This run uses the IHP SG13G2 PDK with a modified .lib file. The gates' delay, capacitance and power values were changed, so the results differ from those of the original IHP SG13G2. The other PDK files (.lef, .gds, wire RC) are unchanged.

$ cat src/rtl/sensor_pkg.sv
// Shared definitions for the HC-SR04 ultrasonic ranger and its downstream
// distance-mapping logic: FSM encoding, clamp bounds and the index mapping.
package sensor_pkg;

    typedef enum logic [2:0] {
        ESPERA     = 3'd0,
        DISPARO    = 3'd1,
        ESPERA_ECO = 3'd2,
        MIDE       = 3'd3,
        CALC       = 3'd4
    } estado_t;

    localparam int          CM_BITS     = 9;
    localparam logic [8:0]  CM_MAX      = 9'd511;
    localparam logic [8:0]  DIST_MIN_CM = 9'd5;
    localparam logic [8:0]  DIST_MAX_CM = 9'd15;
    localparam logic [8:0]  IDX_MAX     = 9'd10;

    // Map a distance in cm onto the ROM index 0..IDX_MAX (distance minus 5 cm, clamped).
    function automatic logic [8:0] mapear_distancia(input logic [8:0] cm);
        if (cm <= DIST_MIN_CM)
            return '0;
        else if (cm >= DIST_MAX_CM)
            return IDX_MAX;
        else
            return cm - DIST_MIN_CM;
    endfunction

endpackage

$ cat src/rtl/sincronizador.sv
// Two-flop synchronizer for a single asynchronous input bit.
module sincronizador (
    input  logic clk,
    input  logic rst,
    input  logic d,
    output logic q
);

    logic meta;

    // Two back-to-back flops give the first stage a full cycle to settle.
    // NOTE: sequential state uses non-blocking assignments so every flop samples pre-edge values.
    always_ff @(posedge clk or posedge rst) begin
        if (rst) begin
            meta <= 1'b0;
            q    <= 1'b0;
        end else begin
            meta <= d;
            q    <= meta;
        end
    end

endmodule

$ cat src/rtl/sensor_ultrasonico.sv
// HC-SR04 controller: periodic trigger pulse, echo-width measurement in whole
// centimetres, timeout detection and mapping to a 0..10 ROM index.
module sensor_ultrasonico
    import sensor_pkg::*;
#(
    parameter int unsigned TRIG_CYC    = 1000,
    parameter int unsigned CYC_PER_CM  = 5800,
    parameter int unsigned PERIOD_CYC  = 6000000,
    parameter int unsigned TIMEOUT_CYC = 2500000
) (
    input  logic       clk,
    input  logic       rst,
    input  logic       echo,
    output logic       trigger,
    output logic [8:0] distancia,
    output logic [8:0] distancia_cm,
    output logic       valido,
    output logic       sin_eco
);

    localparam logic [31:0] TRIG_M1    = 32'(TRIG_CYC - 1);
    localparam logic [31:0] CPC_M1     = 32'(CYC_PER_CM - 1);
    localparam logic [31:0] PERIOD_M1  = 32'(PERIOD_CYC - 1);
    localparam logic [31:0] TIMEOUT_M1 = 32'(TIMEOUT_CYC - 1);

    estado_t     state, state_n;
    logic        echo_s, echo_d, echo_rise;
    logic [31:0] cnt, presc, presc_n;
    logic [8:0]  cm, cm_n;
    logic        cnt_clr, inicia, fin_ok, fin_to;

    sincronizador u_sync (
        .clk (clk),
        .rst (rst),
        .d   (echo),
        .q   (echo_s)
    );

    assign echo_rise = echo_s & ~echo_d;
    assign trigger   = (state == DISPARO);

    // State register.
    always_ff @(posedge clk or posedge rst) begin
        if (rst) state <= ESPERA;
        else     state <= state_n;
    end

    // Next-state decode and single-cycle control strobes.
    // NOTE: every signal gets a default before the case so no path can infer a latch.
    always_comb begin
        state_n = state;
        cnt_clr = 1'b0;
        inicia  = 1'b0;
        fin_ok  = 1'b0;
        fin_to  = 1'b0;
        case (state)
            ESPERA: if (cnt == PERIOD_M1) begin
                state_n = DISPARO;
                cnt_clr = 1'b1;
            end
            DISPARO: if (cnt == TRIG_M1) begin
                state_n = ESPERA_ECO;
                cnt_clr = 1'b1;
            end
            ESPERA_ECO: begin
                if (echo_rise) begin
                    state_n = MIDE;
                    inicia  = 1'b1;
                end else if (cnt == TIMEOUT_M1) begin
                    state_n = ESPERA;
                    cnt_clr = 1'b1;
                    fin_to  = 1'b1;
                end
            end
            MIDE: begin
                if (!echo_s) begin
                    state_n = CALC;
                end else if (cnt == TIMEOUT_M1) begin
                    state_n = ESPERA;
                    cnt_clr = 1'b1;
                    fin_to  = 1'b1;
                end
            end
            CALC: begin
                state_n = ESPERA;
                cnt_clr = 1'b1;
                fin_ok  = 1'b1;
            end
            default: begin
                state_n = ESPERA;
                cnt_clr = 1'b1;
            end
        endcase
    end

    // Prescaler step; the rising-edge cycle already counts as one echo-high cycle.
    always_comb begin
        logic [31:0] p_src;
        logic [8:0]  c_src;
        p_src   = inicia ? 32'd0 : presc;
        c_src   = inicia ? 9'd0  : cm;
        presc_n = p_src + 32'd1;
        cm_n    = c_src;
        if (p_src == CPC_M1) begin
            presc_n = '0;
            cm_n    = (c_src == CM_MAX) ? c_src : c_src + 9'd1;
        end
    end

    // Counters, edge-detect history and registered result outputs.
    always_ff @(posedge clk or posedge rst) begin
        if (rst) begin
            echo_d       <= 1'b0;
            cnt          <= '0;
            presc        <= '0;
            cm           <= '0;
            distancia    <= '0;
            distancia_cm <= '0;
            valido       <= 1'b0;
            sin_eco      <= 1'b0;
        end else begin
            echo_d <= echo_s;
            if (cnt_clr)     cnt <= '0;
            else if (inicia) cnt <= 32'd1;
            else             cnt <= cnt + 32'd1;
            if (inicia || (state == MIDE && echo_s)) begin
                presc <= presc_n;
                cm    <= cm_n;
            end
            valido  <= fin_ok;
            sin_eco <= fin_to;
            if (fin_ok) begin
                distancia_cm <= cm;
                distancia    <= mapear_distancia(cm);
            end
        end
    end

endmodule

$ cat config.mk
export PLATFORM = ihp-sg13g2
export DESIGN_NAME = sensor_ultrasonico
export DESIGN_NICKNAME = d
export VERILOG_FILES = /design/src/rtl/sensor_pkg.sv /design/src/rtl/sincronizador.sv /design/src/rtl/sensor_ultrasonico.sv
export SDC_FILE = /design/constraint.sdc
export NUM_CORES = 1
export LEC_CHECK = 0
export BUFFER_PORTS_ARGS = -buffer_cell sg13g2_buf_2
export CAP_MARGIN = 20
export CORE_MARGIN = 35
export CORE_UTILIZATION = 23
export DETAILED_ROUTE_END_ITERATION = 7
export LIB_FILES = /design/modified/sg13g2_stdcell_typ_1p20V_25C.lib
export PLACE_DENSITY_LB_ADDON = 0.05
export SLEW_MARGIN = 20
export SYNTH_ARGS = -nofsm -noshare
export SYNTH_HDL_FRONTEND = slang
export SYNTH_SLANG_ARGS = --single-unit
$ cat constraint.sdc
create_clock -name clk -period 4.3 [get_ports clk]
set_input_delay 0 -clock clk [delete_from_list [all_inputs] [get_ports clk]]
set_output_delay 0 -clock clk [all_outputs]
set_load 0.05 [all_outputs]
$ cat ihp-sg13g2_excerpts/config.mk
# Some lines of ihp-sg13g2/config.mk
# A value set with ?= is a default, which the design's own settings replace.
export DONT_USE_CELLS += \
sg13g2_lgcp_1 \
sg13g2_sighold \
sg13g2_slgcp_1 \
sg13g2_dfrbp_2
export CORE_MARGIN ?= 17.5
export PLACE_DENSITY ?= 0.65
export MIN_ROUTING_LAYER    ?= Metal2
export MAX_ROUTING_LAYER    ?= Metal5
$ cat ihp-sg13g2_excerpts/tech.lef
# Some lines of ihp-sg13g2/lef/sg13g2_tech.lef
LAYER Metal2
  TYPE ROUTING ;
  DIRECTION VERTICAL ;
  PITCH 0.48 ;
  WIDTH 0.20 ;
END Metal2
LAYER Metal3
  TYPE ROUTING ;
  DIRECTION HORIZONTAL ;
  PITCH 0.42 ;
  WIDTH 0.20 ;
END Metal3
LAYER Metal4
  TYPE ROUTING ;
  DIRECTION VERTICAL ;
  PITCH 0.48 ;
  WIDTH 0.20 ;
END Metal4
LAYER Metal5
  TYPE ROUTING ;
  DIRECTION HORIZONTAL ;
  PITCH 0.42 ;
  WIDTH 0.20 ;
END Metal5
# Some lines of ihp-sg13g2/lef/sg13g2_stdcell.lef
SITE CoreSite
  CLASS CORE ;
  SIZE 0.48 BY 3.78 ;
END CoreSite
$ cat ihp-sg13g2_excerpts/setRC.tcl
# Some lines of ihp-sg13g2/setRC.tcl
# Resistance in kohm and capacitance in pF, per um of wire. Final timing uses extracted values instead.
set_layer_rc -layer Metal2 -resistance 2.53519E-03 -capacitance 1.69121E-04
set_layer_rc -layer Metal3 -resistance 1.54329E-03 -capacitance 1.82832E-04
set_layer_rc -layer Metal4 -resistance 6.31424E-04 -capacitance 1.66454E-04
set_layer_rc -layer Metal5 -resistance 6.84051E-04 -capacitance 8.57431E-05
set_wire_rc -signal -resistance 2.07259E-03 -capacitance 1.73072E-04
set_wire_rc -clock -resistance 2.48603E-03 -capacitance 1.44812E-04
$ cat ihp-sg13g2_excerpts/modified/cells.lib
/* Modified .lib (not the original IHP SG13G2 values) */
/* Excerpt of the modified library that the flow read. Cells: for some kinds of gate, the type with
   the most instances after synthesis of the first run. Some cells of the worst setup path after
   layout of the first run are included. Some of that path's arcs have their delay table, with only
   the index points near the path's slews and loads. The other tables are samples, cut to their
   first index points. Everything else is left out. */
/* /design/modified/sg13g2_stdcell_typ_1p20V_25C.lib (modified) */
library (sg13g2_stdcell_typ_1p20V_25C) {
  delay_model : table_lookup;
  capacitive_load_unit (1,pf);
  leakage_power_unit : "1pW";
  time_unit : "1ns";
  voltage_unit : "1V";
  nom_voltage : 1.2;
  power_lut_template (POWER_7x7ds1) {
    variable_1 : input_transition_time;
    variable_2 : total_output_net_capacitance;
  }
  lu_table_template (TIMING_DELAY_7x7ds1) {
    variable_1 : input_net_transition;
    variable_2 : total_output_net_capacitance;
  }
  power_lut_template (passive_POWER_7x1ds1) {
    variable_1 : input_transition_time;
  }
  cell (sg13g2_a21oi_1) {
    area : 9.072;
    cell_leakage_power : 135.083;
    pin (Y) {
      direction : "output";
      function : "!((A1*A2)+B1)";
      timing () {
        related_pin : "A2";
        timing_sense : negative_unate;
        timing_type : combinational;
        cell_rise (TIMING_DELAY_7x7ds1) {
          index_1 ("0.0186, 0.0966");
          index_2 ("0.001, 0.0234, 0.039");
          values ( \
            "0.0609895, 0.206961, 0.307246", \
            "0.0922682, 0.243797, 0.344239" \
          );
        }
      }
    }
    pin (A1) {
      direction : "input";
      capacitance : 0.00253169;
      rise_capacitance : 0.00250817;
      fall_capacitance : 0.00255521;
    }
    pin (A2) {
      direction : "input";
      capacitance : 0.00256157;
      rise_capacitance : 0.00260049;
      fall_capacitance : 0.00252265;
    }
    pin (B1) {
      direction : "input";
      capacitance : 0.00241776;
      rise_capacitance : 0.00247699;
      fall_capacitance : 0.00235854;
    }
  }
  cell (sg13g2_and3_1) {
    area : 12.7008;
    cell_leakage_power : 300.657;
    pin (X) {
      direction : "output";
      function : "(A*B*C)";
      timing () {
        related_pin : "B";
        timing_sense : positive_unate;
        timing_type : combinational;
        cell_rise (TIMING_DELAY_7x7ds1) {
          index_1 ("0.0186, 0.0966, 0.174");
          index_2 ("0.0234, 0.039");
          values ( \
            "0.162352, 0.20337", \
            "0.191551, 0.232603", \
            "0.21428, 0.255424" \
          );
        }
      }
      internal_power () {
        related_pin : "C";
        rise_power (POWER_7x7ds1) {
          index_1 ("0.0186, 0.0966, 0.174");
          index_2 ("0.001, 0.0234, 0.039");
          values ( \
            "0.0127276, 0.0131829, 0.0132029", \
            "0.0124522, 0.01291, 0.0129243", \
            "0.0124039, 0.0127395, 0.0128171" \
          );
        }
      }
    }
    pin (A) {
      direction : "input";
      capacitance : 0.00235822;
      rise_capacitance : 0.0023516;
      fall_capacitance : 0.00236483;
    }
    pin (B) {
      direction : "input";
      capacitance : 0.0023384;
      rise_capacitance : 0.00237757;
      fall_capacitance : 0.00229923;
    }
    pin (C) {
      direction : "input";
      capacitance : 0.00234591;
      rise_capacitance : 0.00239625;
      fall_capacitance : 0.00229557;
    }
  }
  cell (sg13g2_buf_1) {
    area : 7.2576;
    cell_leakage_power : 212.912;
    pin (X) {
      direction : "output";
      function : "A";
      timing () {
        related_pin : "A";
        timing_sense : positive_unate;
        timing_type : combinational;
        cell_fall (TIMING_DELAY_7x7ds1) {
          index_1 ("0.0966, 0.174, 0.3294, 0.6408");
          index_2 ("0.0234, 0.039, 0.0648");
          values ( \
            "0.132186, 0.164689, 0.218108", \
            "0.152022, 0.184625, 0.238187", \
            "0.180968, 0.213483, 0.267104", \
            "0.220663, 0.253211, 0.306705" \
          );
        }
      }
    }
    pin (A) {
      direction : "input";
      capacitance : 0.00203705;
      rise_capacitance : 0.00206346;
      fall_capacitance : 0.00201065;
    }
  }
  cell (sg13g2_dfrbpq_1) {
    area : 48.9888;
    cell_leakage_power : 760.669;
    pin (Q) {
      direction : "output";
      function : "IQ";
      timing () {
        related_pin : "CLK";
        timing_sense : non_unate;
        timing_type : rising_edge;
        cell_rise (TIMING_DELAY_7x7ds1) {
          index_1 ("0.0186, 0.0966, 0.174");
          index_2 ("0.001, 0.0234");
          values ( \
            "0.161001, 0.228203", \
            "0.199699, 0.267493", \
            "0.226139, 0.293807" \
          );
        }
      }
    }
    pin (CLK) {
      direction : "input";
      capacitance : 0.00279738;
      rise_capacitance : 0.00299904;
      fall_capacitance : 0.0025621;
      internal_power () {
        rise_power (passive_POWER_7x1ds1) {
          index_1 ("0.0186, 0.0966, 0.174");
          values ( \
            "0.0121515, 0.0117266, 0.0117556" \
          );
        }
      }
    }
    pin (D) {
      direction : "input";
      capacitance : 0.00143382;
      rise_capacitance : 0.00142363;
      fall_capacitance : 0.00144402;
    }
    pin (RESET_B) {
      direction : "input";
      capacitance : 0.00513753;
      rise_capacitance : 0.00514756;
      fall_capacitance : 0.00512916;
    }
    ff (IQ,IQN) {
      clear : "RESET_B'";
      clocked_on : "CLK";
      next_state : "D";
    }
  }
  cell (sg13g2_inv_1) {
    area : 5.4432;
    cell_leakage_power : 74.3438;
    pin (Y) {
      direction : "output";
      function : "!(A)";
      timing () {
        related_pin : "A";
        timing_sense : negative_unate;
        timing_type : combinational;
        cell_rise (TIMING_DELAY_7x7ds1) {
          index_1 ("0.0186, 0.0966");
          index_2 ("0.001, 0.0234");
          values ( \
            "0.0238551, 0.0984804", \
            "0.0462067, 0.14776" \
          );
        }
      }
    }
    pin (A) {
      direction : "input";
      capacitance : 0.00255203;
      rise_capacitance : 0.00259809;
      fall_capacitance : 0.00250598;
    }
  }
  cell (sg13g2_mux2_1) {
    area : 18.144;
    cell_leakage_power : 571.506;
    pin (X) {
      direction : "output";
      function : "(!S*A0)+(S*A1)";
      timing () {
        related_pin : "A0";
        timing_sense : positive_unate;
        timing_type : combinational;
        cell_rise (TIMING_DELAY_7x7ds1) {
          index_1 ("0.0186, 0.0966");
          index_2 ("0.001, 0.0234");
          values ( \
            "0.109645, 0.207655", \
            "0.158932, 0.257404" \
          );
        }
      }
    }
    pin (A0) {
      direction : "input";
      capacitance : 0.00269713;
      rise_capacitance : 0.00273832;
      fall_capacitance : 0.00265594;
    }
    pin (A1) {
      direction : "input";
      capacitance : 0.00279807;
      rise_capacitance : 0.00283909;
      fall_capacitance : 0.00275705;
    }
    pin (S) {
      direction : "input";
      capacitance : 0.0048988;
      rise_capacitance : 0.00494369;
      fall_capacitance : 0.00485391;
    }
  }
  cell (sg13g2_nand2_1) {
    area : 7.2576;
    cell_leakage_power : 202.302;
    pin (Y) {
      direction : "output";
      function : "!(A*B)";
    }
    pin (A) {
      direction : "input";
      capacitance : 0.00210673;
      rise_capacitance : 0.00213718;
      fall_capacitance : 0.00207628;
    }
    pin (B) {
      direction : "input";
      capacitance : 0.00217403;
      rise_capacitance : 0.0022601;
      fall_capacitance : 0.00208795;
    }
  }
  cell (sg13g2_nand4_1) {
    area : 10.8864;
    pin (Y) {
      direction : "output";
      function : "!(A*B*C*D)";
      timing () {
        related_pin : "C";
        timing_sense : negative_unate;
        timing_type : combinational;
        cell_fall (TIMING_DELAY_7x7ds1) {
          index_1 ("0.0966, 0.174");
          index_2 ("0.001, 0.0234, 0.039");
          values ( \
            "0.099598, 0.272747, 0.389525", \
            "0.116625, 0.297511, 0.414949" \
          );
        }
      }
    }
    pin (A) {
      direction : "input";
      capacitance : 0.00209585;
      rise_capacitance : 0.0021188;
      fall_capacitance : 0.00207289;
    }
    pin (B) {
      direction : "input";
      capacitance : 0.00219755;
      rise_capacitance : 0.0022681;
      fall_capacitance : 0.00212699;
    }
    pin (C) {
      direction : "input";
      capacitance : 0.00221122;
      rise_capacitance : 0.00229105;
      fall_capacitance : 0.0021314;
    }
    pin (D) {
      direction : "input";
      capacitance : 0.00218952;
      rise_capacitance : 0.00227853;
      fall_capacitance : 0.00210052;
    }
  }
  cell (sg13g2_nor2_1) {
    area : 7.2576;
    cell_leakage_power : 145.945;
    pin (Y) {
      direction : "output";
      function : "!(A+B)";
      timing () {
        related_pin : "A";
        timing_sense : negative_unate;
        timing_type : combinational;
        cell_rise (TIMING_DELAY_7x7ds1) {
          index_1 ("0.0186, 0.0966, 0.174");
          index_2 ("0.001, 0.0234, 0.039");
          values ( \
            "0.0570491, 0.235167, 0.357267", \
            "0.0892304, 0.277494, 0.400005", \
            "0.106716, 0.314427, 0.438499" \
          );
        }
      }
    }
    pin (A) {
      direction : "input";
      capacitance : 0.00316231;
      rise_capacitance : 0.00313267;
      fall_capacitance : 0.00319195;
    }
    pin (B) {
      direction : "input";
      capacitance : 0.00303582;
      rise_capacitance : 0.00311248;
      fall_capacitance : 0.00295915;
    }
  }
  cell (sg13g2_o21ai_1) {
    area : 9.072;
    cell_leakage_power : 215.288;
    pin (Y) {
      direction : "output";
      function : "!((A1+A2)*B1)";
      timing () {
        related_pin : "A1";
        timing_sense : negative_unate;
        timing_type : combinational;
        cell_rise (TIMING_DELAY_7x7ds1) {
          index_1 ("0.0186, 0.0966, 0.174");
          index_2 ("0.001, 0.0234, 0.039");
          values ( \
            "0.0761993, 0.254935, 0.377322", \
            "0.108697, 0.291876, 0.414586", \
            "0.129828, 0.323492, 0.446651" \
          );
        }
      }
    }
    pin (A1) {
      direction : "input";
      capacitance : 0.00370871;
      rise_capacitance : 0.0038106;
      fall_capacitance : 0.00360681;
    }
    pin (A2) {
      direction : "input";
      capacitance : 0.00367466;
      rise_capacitance : 0.00388029;
      fall_capacitance : 0.00346903;
    }
    pin (B1) {
      direction : "input";
      capacitance : 0.00353059;
      rise_capacitance : 0.00362958;
      fall_capacitance : 0.0034316;
    }
  }
  cell (sg13g2_or3_1) {
    area : 12.7008;
    cell_leakage_power : 147.527;
    pin (X) {
      direction : "output";
      function : "(A+B+C)";
    }
    pin (A) {
      direction : "input";
      capacitance : 0.00194567;
      rise_capacitance : 0.00195361;
      fall_capacitance : 0.00193775;
    }
    pin (B) {
      direction : "input";
      capacitance : 0.00189572;
      rise_capacitance : 0.00192328;
      fall_capacitance : 0.00186816;
    }
    pin (C) {
      direction : "input";
      capacitance : 0.00180231;
      rise_capacitance : 0.00187454;
      fall_capacitance : 0.00173009;
    }
  }
  cell (sg13g2_or4_1) {
    area : 14.5152;
    pin (X) {
      direction : "output";
      function : "(A+B+C+D)";
      timing () {
        related_pin : "D";
        timing_sense : positive_unate;
        timing_type : combinational;
        cell_fall (TIMING_DELAY_7x7ds1) {
          index_1 ("0.0966, 0.174, 0.3294");
          index_2 ("0.001, 0.0234, 0.039");
          values ( \
            "0.253196, 0.385551, 0.448655", \
            "0.289633, 0.422595, 0.486163", \
            "0.347726, 0.483077, 0.547081" \
          );
        }
      }
    }
    pin (A) {
      direction : "input";
      capacitance : 0.00194089;
      rise_capacitance : 0.00195076;
      fall_capacitance : 0.00193101;
    }
    pin (B) {
      direction : "input";
      capacitance : 0.00187286;
      rise_capacitance : 0.00189919;
      fall_capacitance : 0.00184654;
    }
    pin (C) {
      direction : "input";
      capacitance : 0.00184829;
      rise_capacitance : 0.00188653;
      fall_capacitance : 0.00181007;
    }
    pin (D) {
      direction : "input";
      capacitance : 0.00178672;
      rise_capacitance : 0.00186493;
      fall_capacitance : 0.00170851;
    }
  }
  cell (sg13g2_tielo) {
    area : 7.2576;
    cell_leakage_power : 75.2024;
    pin (L_LO) {
      direction : "output";
      function : "0";
    }
  }
  cell (sg13g2_xnor2_1) {
    area : 14.5152;
    cell_leakage_power : 385.639;
    pin (Y) {
      direction : "output";
      function : "!(A^B)";
      timing () {
        related_pin : "A";
        timing_sense : non_unate;
        timing_type : combinational;
        cell_rise (TIMING_DELAY_7x7ds1) {
          index_1 ("0.0186, 0.0966");
          index_2 ("0.001, 0.0234");
          values ( \
            "0.0571159, 0.195736", \
            "0.0860347, 0.229512" \
          );
        }
      }
      internal_power () {
        related_pin : "B";
        rise_power (POWER_7x7ds1) {
          index_1 ("0.0186, 0.0966");
          index_2 ("0.001, 0.0234");
          values ( \
            "0.00875013, 0.00871376", \
            "0.00837922, 0.00855263" \
          );
        }
      }
    }
    pin (A) {
      direction : "input";
      capacitance : 0.00522826;
      rise_capacitance : 0.00525913;
      fall_capacitance : 0.0051974;
    }
    pin (B) {
      direction : "input";
      capacitance : 0.00473213;
      rise_capacitance : 0.00475194;
      fall_capacitance : 0.00471232;
    }
  }
}
(results with the modified .lib)
== Word level (Yosys, flattened, before mapping) ==
Cells that the tools add are included.

* Register bits: 99
* Bits in latches: 0
* Bits in writable memories: 0
* Memory bits (read-only): 0
* Bits of input ports: 3
* Output and inout port bits: 21
* Word-level logic and storage cells: 59
* Memories kept: 0

* $add $sub $neg: 4
* Multipliers: 0
* Divide/modulo/power cells: 0
* Magnitude comparators: 2
* Equality and inequality tests: 11
* Shift-type cells: 0
* Mux-type cells: 25
* Bitwise gates (word level): 2
* Reductions and logical operators: 4

{| class="wikitable"
|+ Operator list
! operator !! count
|-
| $mux 32 || 4
|-
| $add 32x1->32 const B || 2
|-
| $mux 9 || 5
|-
| $eq 32x10->1 const B || 1
|-
| $eq 32x13->1 const B || 1
|-
| $eq 32x22->1 const B || 1
|-
| $eq 32x23->1 const B || 1
|-
| $mux 3 || 5
|-
| $pmux 3 s4 || 1
|-
| $add 9x1->9 const B || 1
|-
| $eq 9x9->1 const B || 1
|-
| $ge 9x4->1 const B || 1
|-
| $le 9x3->1 const B || 1
|-
| $sub 9x3->9 const B || 1
|-
| $mux 1 || 8
|-
| $eq 3x2->1 const B || 2
|-
| $pmux 1 s4 || 1
|-
| $eq 3x1->1 const B || 1
|-
| $eq 3x3->1 const B || 1
|-
| $logic_not 3->1 || 1
|-
| $ne 2x1->1 const B || 1
|-
| $ne 2x2->1 const B || 1
|-
| $pmux 1 s2 || 1
|-
| $reduce_and 2->1 || 1
|-
| 4 further kinds || 4
|}

== Longest topological paths before layout ==
Gate-level depths: netlist of the first run.

* Depth after elaboration: 8
* Depth in mapped cells: 11
* Gate-level depth less buffers: 5

== Modules after synthesis ==
From an unflattened synthesis of the first run, not the netlist that was laid out.

* Cell total of the unflattened synthesis: 562
* Area, all modules: 9425.7 um2

{| class="wikitable"
|+ By module, submodules not included
! module !! times used !! cells each !! area an instance (um2) !! seq. area each (um2)
|-
| sensor_ultrasonico || 1 || 559 || 9316.9 || 4507.0
|-
| sincronizador || 1 || 3 || 108.9 || 98.0
|}

== Worst setup path before layout of the first run ==
No wires, ideal clock.

* Path kind: register to register
* From: reg state[0]
* To: reg state[0]
* Setup time: 0.121 ns
* Arrival: 1.491 ns
* Data required time: 4.179 ns
* Slack: 2.688 ns
* Cell stages (with the launch flop): 6
* Buffers on the path: 1
* Period minus slack after synthesis: 1.612 ns
* Path through: dfrbpq_1 -> buf_4 -> inv_1 -> nor3_1 -> nor2b_1 -> a21o_1

* Word-level cells in the longest chain between the ends: 3
* Elaborated cells between the ends (all ways): 11
* Those cells by class: eq/ne (5); mux (4); reduce/logical (2)

{| class="wikitable"
|+ RTL lines
! element !! line !! RTL
|-
| from (decl) || sensor_ultrasonico.sv:26 || <nowiki>estado_t state, state_n;</nowiki>
|-
| from (signal assigned) || sensor_ultrasonico.sv:45 || <nowiki>else state <= state_n;</nowiki>
|-
| $eq 3x1->1 * || n/a ||
|-
| net trigger || sensor_ultrasonico.sv:14 || <nowiki>output logic trigger,</nowiki>
|-
| $ne 2x1->1 (no source line) || n/a ||
|-
| $reduce_and 2->1 (no source line) || n/a ||
|}

The timed path passes the listed nets; every way through them passes the cells marked *.
A chain may end at the register's enable or synchronous reset.

== Worst setup path in the final report of the first run ==
* From: reg presc[0]
* To: reg presc[29]

* Word-level cells in the longest chain between the ends: 3
* Elaborated cells between the ends (all ways): 4
* Those cells by class: add/sub (1); eq/ne (1); mux (2)

{| class="wikitable"
|+ RTL lines
! element !! line !! RTL
|-
| from (decl) || sensor_ultrasonico.sv:28 || <nowiki>logic [31:0] cnt, presc, presc_n;</nowiki>
|-
| from (signal assigned) || sensor_ultrasonico.sv:127 || <nowiki>presc <= presc_n;</nowiki>
|-
| $mux 32 * || sensor_ultrasonico.sv:100 || <nowiki>p_src = inicia ? 32'd0 : presc;</nowiki>
|-
| $add 32x1->32 / $eq 32x13->1 (equally long branches) || sensor_ultrasonico.sv:102, sensor_ultrasonico.sv:104 ||
|-
| $mux 32 * || sensor_ultrasonico.sv:104 || <nowiki>if (p_src == CPC_M1) begin</nowiki>
|}

Every way passes the cells marked *; elsewhere a longest branch is shown, timed or not.

== Use of the excerpt's cells after synthesis of the first run ==
{| class="wikitable"
|+ Cells by type
! library cell !! count !! total area (um2)
|-
| dfrbpq_1 || 94 || 4604.9
|-
| buf_1 || 41 || 297.6
|-
| and3_1 || 37 || 469.9
|-
| o21ai_1 || 31 || 281.2
|-
| nand2_1 || 31 || 225.0
|-
| nor2_1 || 30 || 217.7
|-
| nand4_1 || 29 || 315.7
|-
| xnor2_1 || 25 || 362.9
|-
| inv_1 || 24 || 130.6
|-
| a21oi_1 || 21 || 190.5
|-
| or3_1 || 15 || 190.5
|-
| or4_1 || 10 || 145.2
|-
| mux2_1 || 6 || 108.9
|-
| tielo || 1 || 7.3
|-
| types not in the excerpt (23) || 188 || 2266.0
|-
| all cells || 583 || 9813.9
|}

== Cell delays on the worst setup path of the routed design of the first run ==
Extracted parasitics: loads include the wires, and delays are computed at the effective capacitance, not at the whole load.

* Path kind: register to register
* Launch clock arrival: 0.2610 ns

{| class="wikitable"
|+ Arcs
! library cell !! pins !! edges !! input wire delay (ns) !! slew at the input (ns) !! output load (pF) !! cell delay (ns)
|-
| dfrbpq_1 || CLK->Q || rise->rise || 0.0000 || 0.0260 || 0.0150 || 0.2068
|-
| and3_1 || B->X || rise->rise || 0.0001 || 0.0714 || 0.0293 || 0.1971
|-
| nand4_1 || C->Y || rise->fall || 0.0008 || 0.1204 || 0.0227 || 0.2744
|-
| or4_1 || D->X || fall->fall || 0.0005 || 0.2618 || 0.0290 || 0.4794
|-
| buf_1 || A->X || fall->fall || 0.0001 || 0.1862 || 0.0327 || 0.1735
|-
| buf_1 || A->X || fall->fall || 0.0006 || 0.1007 || 0.0296 || 0.1460
|-
| or3_1 || B->X || fall->fall || 0.0003 || 0.0910 || 0.0036 || 0.2480
|-
| a21oi_1 || A2->Y || fall->rise || 0.0000 || 0.0555 || 0.0034 || 0.0917
|}

* Arrival: 2.0803 ns
* Data required time: 4.4261 ns
* Slack: 2.3458 ns

(results with the modified .lib)
==> summary.md, run 1 <==
| Metric | Value |
|---|---|
| Worst Hold Class | input pin to async pin |
| Number of global-route vias before repair | 4426 |
| Drt total wl | 20.0 mm |
| Delay-heaviest family, CP | simple AND/OR/NAND/NOR gates |
| Pleak | 2.62 uW |
| Syn Area/Cell | 16.8 sq um |
| Synthesized instance count | 583 |
| Post-synthesis sequential area ratio | 46.9% |
| # nets final | 607 |
| Failing checks | max-fanout violations |
| Slew HR | 73.1% |
| Fmax | 512 MHz |
| Starting Density | 23.7% |
| Layout area overhead | 6.67% |
| Cell Chain, Critical Path | and3_1, nand4_1, or4_1, buf_1, buf_1, or3_1, a21oi_1 |
| TritonCTS clock tree | built |
| I/O pins | 24 |
| Slew at the pin closest to its max-slew limit | 0.675 ns |
| Worst hold slack | 0.0281 ns |
| Tapcells | 0 |
| Sequential share of power | 53.0% |
| Switching share of power | 11.8% |
| MaxCap Viol Count | 0 |
| Metal4 WL | 123 um |
| WL Metal3 | 9.17 mm |
| Max-slew violations | 0 |
| Standard-cell row count | 53 |
| CP most frequent cell | buf_1 |
| Synth Cell Area | 9810 sq um |
| Worst EP required | 4.43 ns |
| Peak supply drop | 3570 uV |
| # setup viols final | 0 |
| Fin worst setup slack | 2.35 ns |
| Main flop type after synthesis | dfrbpq_1 |
| Initial antenna violation count | 0 |
| Maximum clock insertion buffer count | 2 |
| Setup bufs post-CTS | 0 |
| Combinational Power Share | 0.9% |
| Pre-CTS setup slack | 2.33 ns |
| Sink Count | 94 |
| Power Internal | 2160 uW |
| Gr usage total | 3.52% |
| Endpoint class of the critical path | flip-flop |
| Metal2 Wirelength | 10.7 mm |
| Worst clock skew | 0.00568 ns |
| Root Driver | buf_8 |
| Post-DP Area | 9690 sq um |
| Final min period | 1.95 ns |
| Total Neg Setup Slack | 0 ns |
| TritonCTS buffer count | 17 |
| Worst-Skew Late Latency | 0.26 ns |
| Final Hold Viols | 0 |
| Yosys top cell by area | dfrbpq_1 |
| DRT Pass-1 Iters | 4 |
| CP Launch Type | flip-flop |
| Max-fanout violation count | 1 |
| Largest net degree at the start of global routing | 17 |
| Routed len/inst | 33.0 um |
| Largest cells by area after synthesis | dfrbpq_1 47%, and3_1 4.8%, xnor2_1 3.7% |
| Tcrit/Tclk final | 45.4% |
| CP max stage cell | or4_1 |
| Die area | 76500 sq um |
| Critical path class | flip-flop to flip-flop |
| Wire length of the first global-routing pass | 31.2 mm |
| Yosys cell types | 37 |
| YS warnings | 1 |
| Post-route core utilization | 25.3% |
| Worst-path clk slew | 0.03 ns |
| Buffers & Inverters on Critical Path | 2 |
| Via density | 6.85 |
| DRC | 0 |
| Power density over the cells | 234 nW/um^2 |
| Core Area | 41400 sq um |
| Switching component of the power | 290 uW |
| Synth top area share | 46.9% |
| Critical path fanouts, max | 8 |
| Vias | 4136 |
| Clock power frac | 46.1% |
| DP HPWL | 15.0 mm |
| Routability cong. | 0.460 |
| Die Ht | 277 um |
| Buffers on Ports | 18 |
| DRT antenna net count | 0 |
| Design Area, Final | 10500 sq um |
| Post-cts sizing count | 0 |
| H-tree depth | 4 |
| Delay of the slowest critical-path stage | 0.48 ns |
| RSZ-0062 raised after global routing | no |
| Die W | 277 um |
| Starting DRC count in detailed routing | 170 |
| Share of cells above drive strength 1 | 10.1% |
| Synthesized flop and latch total | 94 |
| Ant diodes | 0 |
| Status | finished, violations left |
| Global route overflow | 0 |
| Hold_buf cts | 1 |
| Crit path DAT | 2.08 ns |
-- cells in the final DEF (no fill, tap or decap), types with 14 or more instances in the layout --
cell type and count:
nor2_1 30, nand4_1 29, and4_1 15, a21oi_1 21, inv_1 26, buf_16 16
and3_1 37, or3_1 15, xor2_1 14, nand3_1 23, nand2_1 31, xnor2_1 25
nor3_1 24, buf_1 44, dfrbpq_1 94, and2_1 17, o21ai_1 31, buf_2 18
-- flip-flops by register name (all words and copies together), names as in the netlist --
register,count
state,3
cnt,32
valido,1
echo_d,1
presc,32
u_sync.q,1
distancia_cm,9
u_sync.meta,1
distancia,4
sin_eco,1
cm,9
-- metrics by stage --
| step | total power (uW) | cells |
|---|---|---|
| CTS | 2480 | 604 |
| floorplan | 1330 | 587 |
| detailed placement | 1330 | 584 |
| global placement | 1330 | 584 |
| global route | 2510 | 604 |
| finish | 2450 | 604 |
-- kinds of logic after synthesis --
group | after synthesis | synth area share [%]
other cells | 1 | 0.0740
compound gates | 77 | 8.23
simple gates | 277 | 30.1
mux | 6 | 1.11
xor+xnor | 39 | 5.77
flops | 94 | 46.9
buf+inv | 89 | 7.78
-- cell type report --
type | count | area (sq um)
tie cells | 5 | 36.3
flip-flops and latches | 94 | 4600
clock buffers | 17 | 749
clock inverters | 2 | 10.9
repair buffers | 63 | 499
multi-input cells | 399 | 4440
fillers | 2843 | 30900
inverters | 24 | 131
-- cell usage after synthesis, drive strengths merged, types with 10 or more instances --
cell type   n
and2       17
o21ai      31
xor2       14
and4       15
nand4      29
buf        65
nand2      32
nand3      23
nor4       16
nor2       31
inv        24
or4        10
a21oi      31
and3       37
nor3       31
xnor2      25
or3        15
dfrbpq     94
-- worst paths after layout --
| path | depth (start not counted) | startpoint | slack, ns | end |
|---|---|---|---|---|
| setup / recovery | 7 | presc[0]$_DFFE_PP0P_ | 2.35 | presc[29]$_DFFE_PP0P_ |
| max in group asynchronous | 6 | rst | 3.26 | presc[3]$_DFFE_PP0P_ |
| min in group clk | 2 | echo | 0.17 | u_sync.meta$_DFF_PP0_ |
| setup reg to reg | 7 | presc[0]$_DFFE_PP0P_ | 2.35 | presc[29]$_DFFE_PP0P_ |
| hold reg to reg | 0 | u_sync.meta$_DFF_PP0_ | 0.20 | u_sync.q$_DFF_PP0_ |
| hold / removal | 2 | rst | 0.03 | u_sync.q$_DFF_PP0_ |
-- power groups by stage --
stage | logic, uW | registers, uW | clock network [uW]
CTS | 24.0 | 1300 | 1150
finish | 23.2 | 1300 | 1130
detailed placement | 23.1 | 1310 | 0
floorplan | 16.0 | 1310 | 0
global route | 26.3 | 1300 | 1190
global placement | 23.2 | 1310 | 0
-- routing by layer --
metal   GRT usage (%)  part of all wire, %  vias up
Metal1              -                    -     2157
Metal2           8.40                   53     1958
Metal3           5.93                   46       21
Metal4              0                 0.62        0
Metal5              0                    0        -
(Power assumes the default switching activity.)
==> run 2: changes to the inputs <==
--- a/config.mk
+++ b/config.mk
@@ -5,6 +5,7 @@
 export SDC_FILE = /design/constraint.sdc
 export NUM_CORES = 1
 export LEC_CHECK = 0
+export ABC_AREA = 1
 export BUFFER_PORTS_ARGS = -buffer_cell sg13g2_buf_2
 export CAP_MARGIN = 20
 export CORE_MARGIN = 35
==> constraint.sdc (replaced) <==
create_clock -name clk -period 1.8 [get_ports clk]
set_input_delay 0 -clock clk [delete_from_list [all_inputs] [get_ports clk]]
set_output_delay 0 -clock clk [all_outputs]
set_load 0.05 [all_outputs]
(results with the modified .lib)
==> run 2 against run 1 <==
Effect of this change:
- the run ends with max-fanout violations, negative setup slack unresolved
- sequential power increased by 140%
- clock power increased by 140%
- register-to-register slack got worse by 2.7 ns
- via count increased by 23%
- first-iteration DRC count increased by 10%
==> summary.md, run 2 <==
| Metric | Value |
|---|---|
| Routed len/inst | 23.4 um |
| Tcrit/Tclk final | 119% |
| Worst Hold Class | input pin to async pin |
| Number of global-route vias before repair | 5396 |
| Worst clock skew | 0.00287 ns |
| Core Area | 40700 sq um |
| Root Driver | buf_8 |
| Combinational Power Share | 1.0% |
| # nets final | 964 |
| Largest cells by area after synthesis | dfrbpq_1 48%, nand2_1 11%, inv_1 9.4% |
| Power density over the cells | 474 nW/um^2 |
| # setup viols final | 28 |
| Post-synthesis sequential area ratio | 48.4% |
| Endpoint class of the critical path | flip-flop |
| Via density | 5.31 |
| Area of the multi-input gates | 3830 sq um |
| Critical path class | flip-flop to flip-flop |
| CP most frequent cell | buf_1 |
| YS warnings | 1 |
| I/O pins | 24 |
| Drt total wl | 22.5 mm |
| Fill count | 2793 |
| Ant diodes | 0 |
| Crit path DAT | 2.28 ns |
| Most common cell after layout, fill and taps aside | buf_1 |
| Critical path fanouts, max | 2 |
| Sink Count | 94 |
| Slew at the pin closest to its max-slew limit | 0.313 ns |
| Yosys top cell by area | dfrbpq_1 |
| Maximum clock insertion buffer count | 2 |
| Design Area, Final | 12400 sq um |
| CP max stage cell | dfrbpq_2 |
| Initial antenna violation count | 0 |
| Fmax | 468 MHz |
| Die area | 74700 sq um |
| DP HPWL | 16.8 mm |
| DRT Pass-1 Iters | 4 |
| Clock power frac | 46.2% |
| Gr usage total | 4.04% |
| DRC | 0 |
| Peak supply drop | 9380 uV |
| Most frequent cell after synthesis | inv_1 |
| Fin worst setup slack | -0.339 ns |
| Top cells by count, synth | 165 x inv_1, 147 x nand2_1, 94 x dfrbpq_1 |
| Delay-heaviest family, CP | buffers and inverters |
| Synth top area share | 48.4% |
| Synthesized flop and latch total | 94 |
| Delay of the slowest critical-path stage | 0.20 ns |
| RSZ-0062 raised after global routing | yes |
| Post-DP Area | 10700 sq um |
| Most frequent cells in the layout | 190 x buf_1, 155 x inv_1, 123 x nand2_1 |
| Synthesized instance count | 709 |
| Global route overflow | 0 |
| Synth Cell Area | 9510 sq um |
| Final min period | 2.14 ns |
| Buffers & Inverters on Critical Path | 26 |
| Top flop regs | cnt x32, presc x32 |
| Buffers on Ports | 18 |
| Worst setup startpoint | state[2]$_DFFE_PP0P_ |
| Routability cong. | 0.487 |
| Max-fanout violation count | 1 |
| TritonCTS clock tree | built |
| Failing checks | max-fanout violations, negative setup slack |
| Status | finished, violations left |
| Share of cells above drive strength 1 | 15.1% |
| Worst-Skew Late Latency | 0.26 ns |
| Yosys cell types | 33 |
| Die W | 273 um |
| Slew HR | 87.5% |
| Switching share of power | 12.1% |
| Vias | 5107 |
| Reg area | 4610 sq um |
| Worst-path clk slew | 0.03 ns |
| Largest net degree at the start of global routing | 17 |
| Starting Density | 23.4% |
| Starting DRC count in detailed routing | 187 |
| Switching component of the power | 709 uW |
| R2r startpoint | state[2]$_DFFE_PP0P_ |
| Max-slew violations | 0 |
| Sequential share of power | 52.8% |
| H-tree depth | 4 |
| TritonCTS buffer count | 17 |
| Tapcells | 0 |
| Pre-CTS setup slack | -0.161 ns |
| Design Power | 5870 uW |
| MaxCap Viol Count | 0 |
| Power Internal | 5160 uW |
| Main flop type after synthesis | dfrbpq_1 |
| Worst EP required | 1.94 ns |
| Die Ht | 273 um |
| Pleak | 2.44 uW |
| DRT antenna net count | 0 |
| Syn Area/Cell | 13.4 sq um |
| Standard-cell row count | 53 |
| Wire length of the first global-routing pass | 34.8 mm |
| Final Hold Viols | 0 |
| Layout area overhead | 30.3% |
| CP Launch Type | flip-flop |
==> run 2: cell types whose count changed in the layout (fill, tap and decap cells not counted), moves of 19 or more <==
cell      previous run  this run
nand2_1             31       123
and3_1              37         1
nand2b_1             3        23
buf_1               44       190
buf_2               18        49
inv_1               26       155
nand2_2              1        29
nor3_1              24         5
o21ai_1             31        51
nand3_1             23        71
==> run 2: worst reg2reg max path: cells and delay by family (launching register included) <==
kind	cells	stage delay [ns]
buf+inv	26	1.56
simple gates	4	0.27
flops	1	0.20
==> run 2: stage by stage <==
step / utilization (%) / cells / setup TNS, ns / hold WS, ns
after floorplan: - / 713 / 0 / 0.0332
after detailed placement: 26.3 / 858 / -1.95 / 0.0899
after global routing: 30.5 / 961 / -10.62 / 0.0443
after global placement: 26.3 / 858 / -1.20 / 0.0903
final: 30.5 / 961 / -3.08 / 0.0468
after CTS: 29.5 / 938 / -0.836 / 0.0353
==> run 2: repair_timing <==
item	CTS	global route
endpoints found under the hold margin	1	0
pin swaps	8	27
setup endpoints to repair	24	67
hold buffers	1	0
resized for setup	22	57
setup buffers	61	50
==> run 2: cells by family (layout without fill, tap and decap cells) <==
| kind of cell | Yosys count | count (layout) | share of synthesized area (%) |
|---|---|---|---|
| other | 1 | 5 | 0.0763 |
| AO/OA/AOI/OAI | 60 | 60 | 5.93 |
| flip-flops | 94 | 94 | 48.4 |
| AND/OR/NAND/NOR | 337 | 337 | 30.7 |
| buffers and inverters | 201 | 449 | 12.4 |
| XOR/XNOR | 15 | 15 | 2.29 |
| multiplexers | 1 | 1 | 0.191 |
==> run 2: power groups by stage <==
stage	Sequential, uW	Combinational, uW	Clock, uW
final	3100	57.1	2710
after global routing	3100	64.1	2840
after CTS	3100	58.8	2760
after detailed placement	3130	56.4	0
after global placement	3130	57.1	0
after floorplan	3130	33.6	0
==> run 2: worst paths after layout <==
check	to	slack, ns	cells after the start
setup / recovery	state[1]$_DFFE_PP0P_	-0.34	30
max in group asynchronous	presc[15]$_DFFE_PP0P_	1.20	4
hold reg to reg	u_sync.q$_DFF_PP0_	0.20	0
min in group clk	u_sync.meta$_DFF_PP0_	0.17	2
hold / removal	distancia[0]$_DFFE_PP0P_	0.05	2
setup reg to reg	state[1]$_DFFE_PP0P_	-0.34	30
==> run 2: cell type report <==
| type | instances | area share (%) |
|---|---|---|
| clock inverter | 2 | 0.0878 |
| tie | 5 | 0.293 |
| multi-input combinational | 413 | 30.9 |
| inverter | 177 | 8.30 |
| clock buffer | 17 | 6.05 |
| timing repair buffer | 253 | 17.2 |
| sequential | 94 | 37.2 |
==> run 2: metal layers <==
metal	GRT usage (%)	vias to the layer above	wire, um	part of all wire (%)
Metal5	0	-	0	0
Metal4	0.0521	0	274	1.2
Metal1	-	2790	-	-
Metal2	8.99	2273	11300	50
Metal3	7.28	44	10900	48
==> run 3: changes to the inputs <==
--- a/config.mk
+++ b/config.mk
@@ -6,7 +6,7 @@
 export NUM_CORES = 1
 export LEC_CHECK = 0
 export ABC_AREA = 1
-export BUFFER_PORTS_ARGS = -buffer_cell sg13g2_buf_2
+export BUFFER_PORTS_ARGS = -buffer_cell sg13g2_buf_1
 export CAP_MARGIN = 20
 export CORE_MARGIN = 35
 export CORE_UTILIZATION = 23
(results with the modified .lib)
==> run 3 against run 2 <==
Effect of this change:
- critical path depth down 7
- largest cell class unchanged
- fmax grew 9.2%
- sequential cell count unchanged
- design area fell by 2.6%
- the run still ends with max-fanout violations, negative setup slack unresolved
- power shrank 0.51%
- critical path type unchanged
==> summary.md, run 3 (synthesis gave the netlist of run 2 again) <==
| Metric | Value |
|---|---|
| Status | finished, violations left |
| Failing checks | max-fanout violations, negative setup slack |
| DP HPWL | 16.6 mm |
| Routed len/inst | 23.3 um |
| CP Launch Type | flip-flop |
| Top flop regs | cnt x32, presc x32 |
| Routability cong. | 0.485 |
| Tapcells | 0 |
| Fill count | 2839 |
| Number of global-route vias before repair | 5322 |
| Final Hold Viols | 0 |
| Share of cells above drive strength 1 | 12.8% |
| CP max stage cell | dfrbpq_2 |
| Vias | 4996 |
| Layout area overhead | 26.9% |
| Reg-to-reg setup timing slack | -0.16 ns |
| I/O pins | 24 |
| MaxCap Viol Count | 0 |
| RR Endpoint | presc[26]$_DFFE_PP0P_ |
| WL Metal3 | 10.5 mm |
| H-tree depth | 4 |
| TritonCTS buffer count | 17 |
| Root Driver | buf_8 |
| Pleak | 2.45 uW |
| Tcrit/Tclk final | 109% |
| Critical path class | flip-flop to flip-flop |
| DRC | 0 |
| Post-route core utilization | 29.7% |
| Standard-cell row count | 53 |
| # setup viols final | 25 |
| TritonCTS clock tree | built |
| Die W | 273 um |
| Worst hold slack | 0.162 ns |
| Max-fanout violation count | 1 |
| Drt total wl | 21.6 mm |
| Worst EP required | 1.94 ns |
| Fmax | 511 MHz |
| Starting Density | 23.4% |
| Buffers on Ports | 18 |
| Endpoint class of the critical path | flip-flop |
| Max-slew violations | 0 |
| RSZ-0062 raised after global routing | yes |
| Crit path DAT | 2.10 ns |
| Worst clock skew | 0.00406 ns |
| Global route overflow | 0 |
| Sink Count | 94 |
| Power density over the cells | 484 nW/um^2 |
| Metal4 WL | 239 um |
| Cell Chain, Critical Path | inv_4, nand3_1, inv_2, nand2_2, nand2_2, inv_2, nand3_1, nor2_2, nand2_2, inv_2, nand2_2, nor2_2, nand3_1, inv_2, nand4_1, buf_2, buf_1, inv_2, nand4_1, buf_2, nor2b_2, nand2_2, xor2_1 |
| Hold Crit Start | echo |
| Gr usage total | 3.97% |
| Die area | 74700 sq um |
| Core Area | 40700 sq um |
| Worst-path clk slew | 0.03 ns |
| Critical path fanouts, max | 3 |
| Die Ht | 273 um |
| Worst Hold Class | input pin to flip-flop |
| R2r startpoint | state[2]$_DFFE_PP0P_ |
| Largest net degree at the start of global routing | 17 |
| Slew HR | 89.4% |
| Initial antenna violation count | 0 |
| DRT Pass-1 Iters | 4 |
| Most frequent cells in the layout | 187 x buf_1, 157 x inv_1, 124 x nand2_1 |
| Ant diodes | 0 |
| Slew at the pin closest to its max-slew limit | 0.266 ns |
| # nets final | 931 |
| Worst-Skew Late Latency | 0.26 ns |
| Peak supply drop | 9930 uV |
| Worst r2r path cells | 23 |
| Via density | 5.38 |
| Starting DRC count in detailed routing | 175 |
| Final min period | 1.96 ns |
| Delay of the slowest critical-path stage | 0.20 ns |
| DRT antenna net count | 0 |
| Hold Path End | u_sync.meta$_DFF_PP0_ |
| Most common cell after layout, fill and taps aside | buf_1 |
| Fin worst setup slack | -0.159 ns |
| Metal2 Wirelength | 10.8 mm |
| Cell depth of the worst hold path | 2 |
| Maximum clock insertion buffer count | 2 |
| Wire length of the first global-routing pass | 33.9 mm |
[run 3: cell types whose count changed in the layout (fill, tap and decap cells not counted), sizes merged]
cell,delta
buf,-33
[run 3: timing repair]
item | 4_1_cts | 5_1_grt
setup buffers | 60 | 28
pin swaps | 12 | 30
gates resized for setup | 13 | 55
hold endpoints to repair | 1 | 0
endpoints found under the setup margin | 29 | 62
hold buffers | 1 | 0
[run 3: layer usage]
metal | track usage (%) | part of all wire, % | vias up
Metal5 | 0 | 0 | -
Metal4 | 0.0289 | 1.1 | 0
Metal3 | 7.10 | 49 | 51
Metal2 | 8.89 | 50 | 2216
Metal1 | - | - | 2729
[run 3: power breakdown]
part	internal (uW)	switching, uW
Sequential	3100	0.422
Combinational	12.9	42.6
Clock	2040	637
Total	5160	680
[run 3: stage by stage]
step           area, sq um  total power (uW)  std cells  setup TNS, ns  setup WS (ns)
2_1_floorplan         9540              3160        713              0         0.0243
3_3_place_gp         10600              3180        851          -1.36         -0.110
3_5_place_dp         10600              3180        851          -1.87         -0.129
4_1_cts              11800              5900        931          -1.51         -0.118
5_1_grt              12100              5990        928          -8.57         -0.371
6_report             12100              5840        928          -2.57         -0.159
[run 3: layout make-up]
class	count	area [sq um]	area share (%)
Tie cell	5	36.3	0.301
Inverter	177	1020	8.47
Multi-Input combinational cell	413	3880	32.2
Sequential cell	94	4610	38.2
Timing Repair Buffer	220	1760	14.6
Clock buffer	17	749	6.21
Clock inverter	2	10.9	0.0902
[run 3: critical path: cells and delay by family (launching register included)]
family,cells,cell delay (ns)
xor gates and xnor gates,1,0.10
buffers and inverters,9,0.51
DFF,1,0.20
and+or+nand+nor,13,1.03
[run 3: worst max path at each step]
stage	from	endpoint	slack (ns)	depth (start not counted)
after floorplan	state[2]$_DFFE_PP0P_	presc[25]$_DFFE_PP0P_	0.02	20
after detailed placement	state[2]$_DFFE_PP0P_	cm[6]$_DFFE_PP0P_	-0.13	18
after global routing	cnt[2]$_DFF_PP0_	cnt[28]$_DFF_PP0_	-0.37	21
after CTS	presc[2]$_DFFE_PP0P_	presc[25]$_DFFE_PP0P_	-0.12	19
final	state[2]$_DFFE_PP0P_	presc[26]$_DFFE_PP0P_	-0.16	23
after global placement	state[2]$_DFFE_PP0P_	cm[4]$_DFFE_PP0P_	-0.11	18
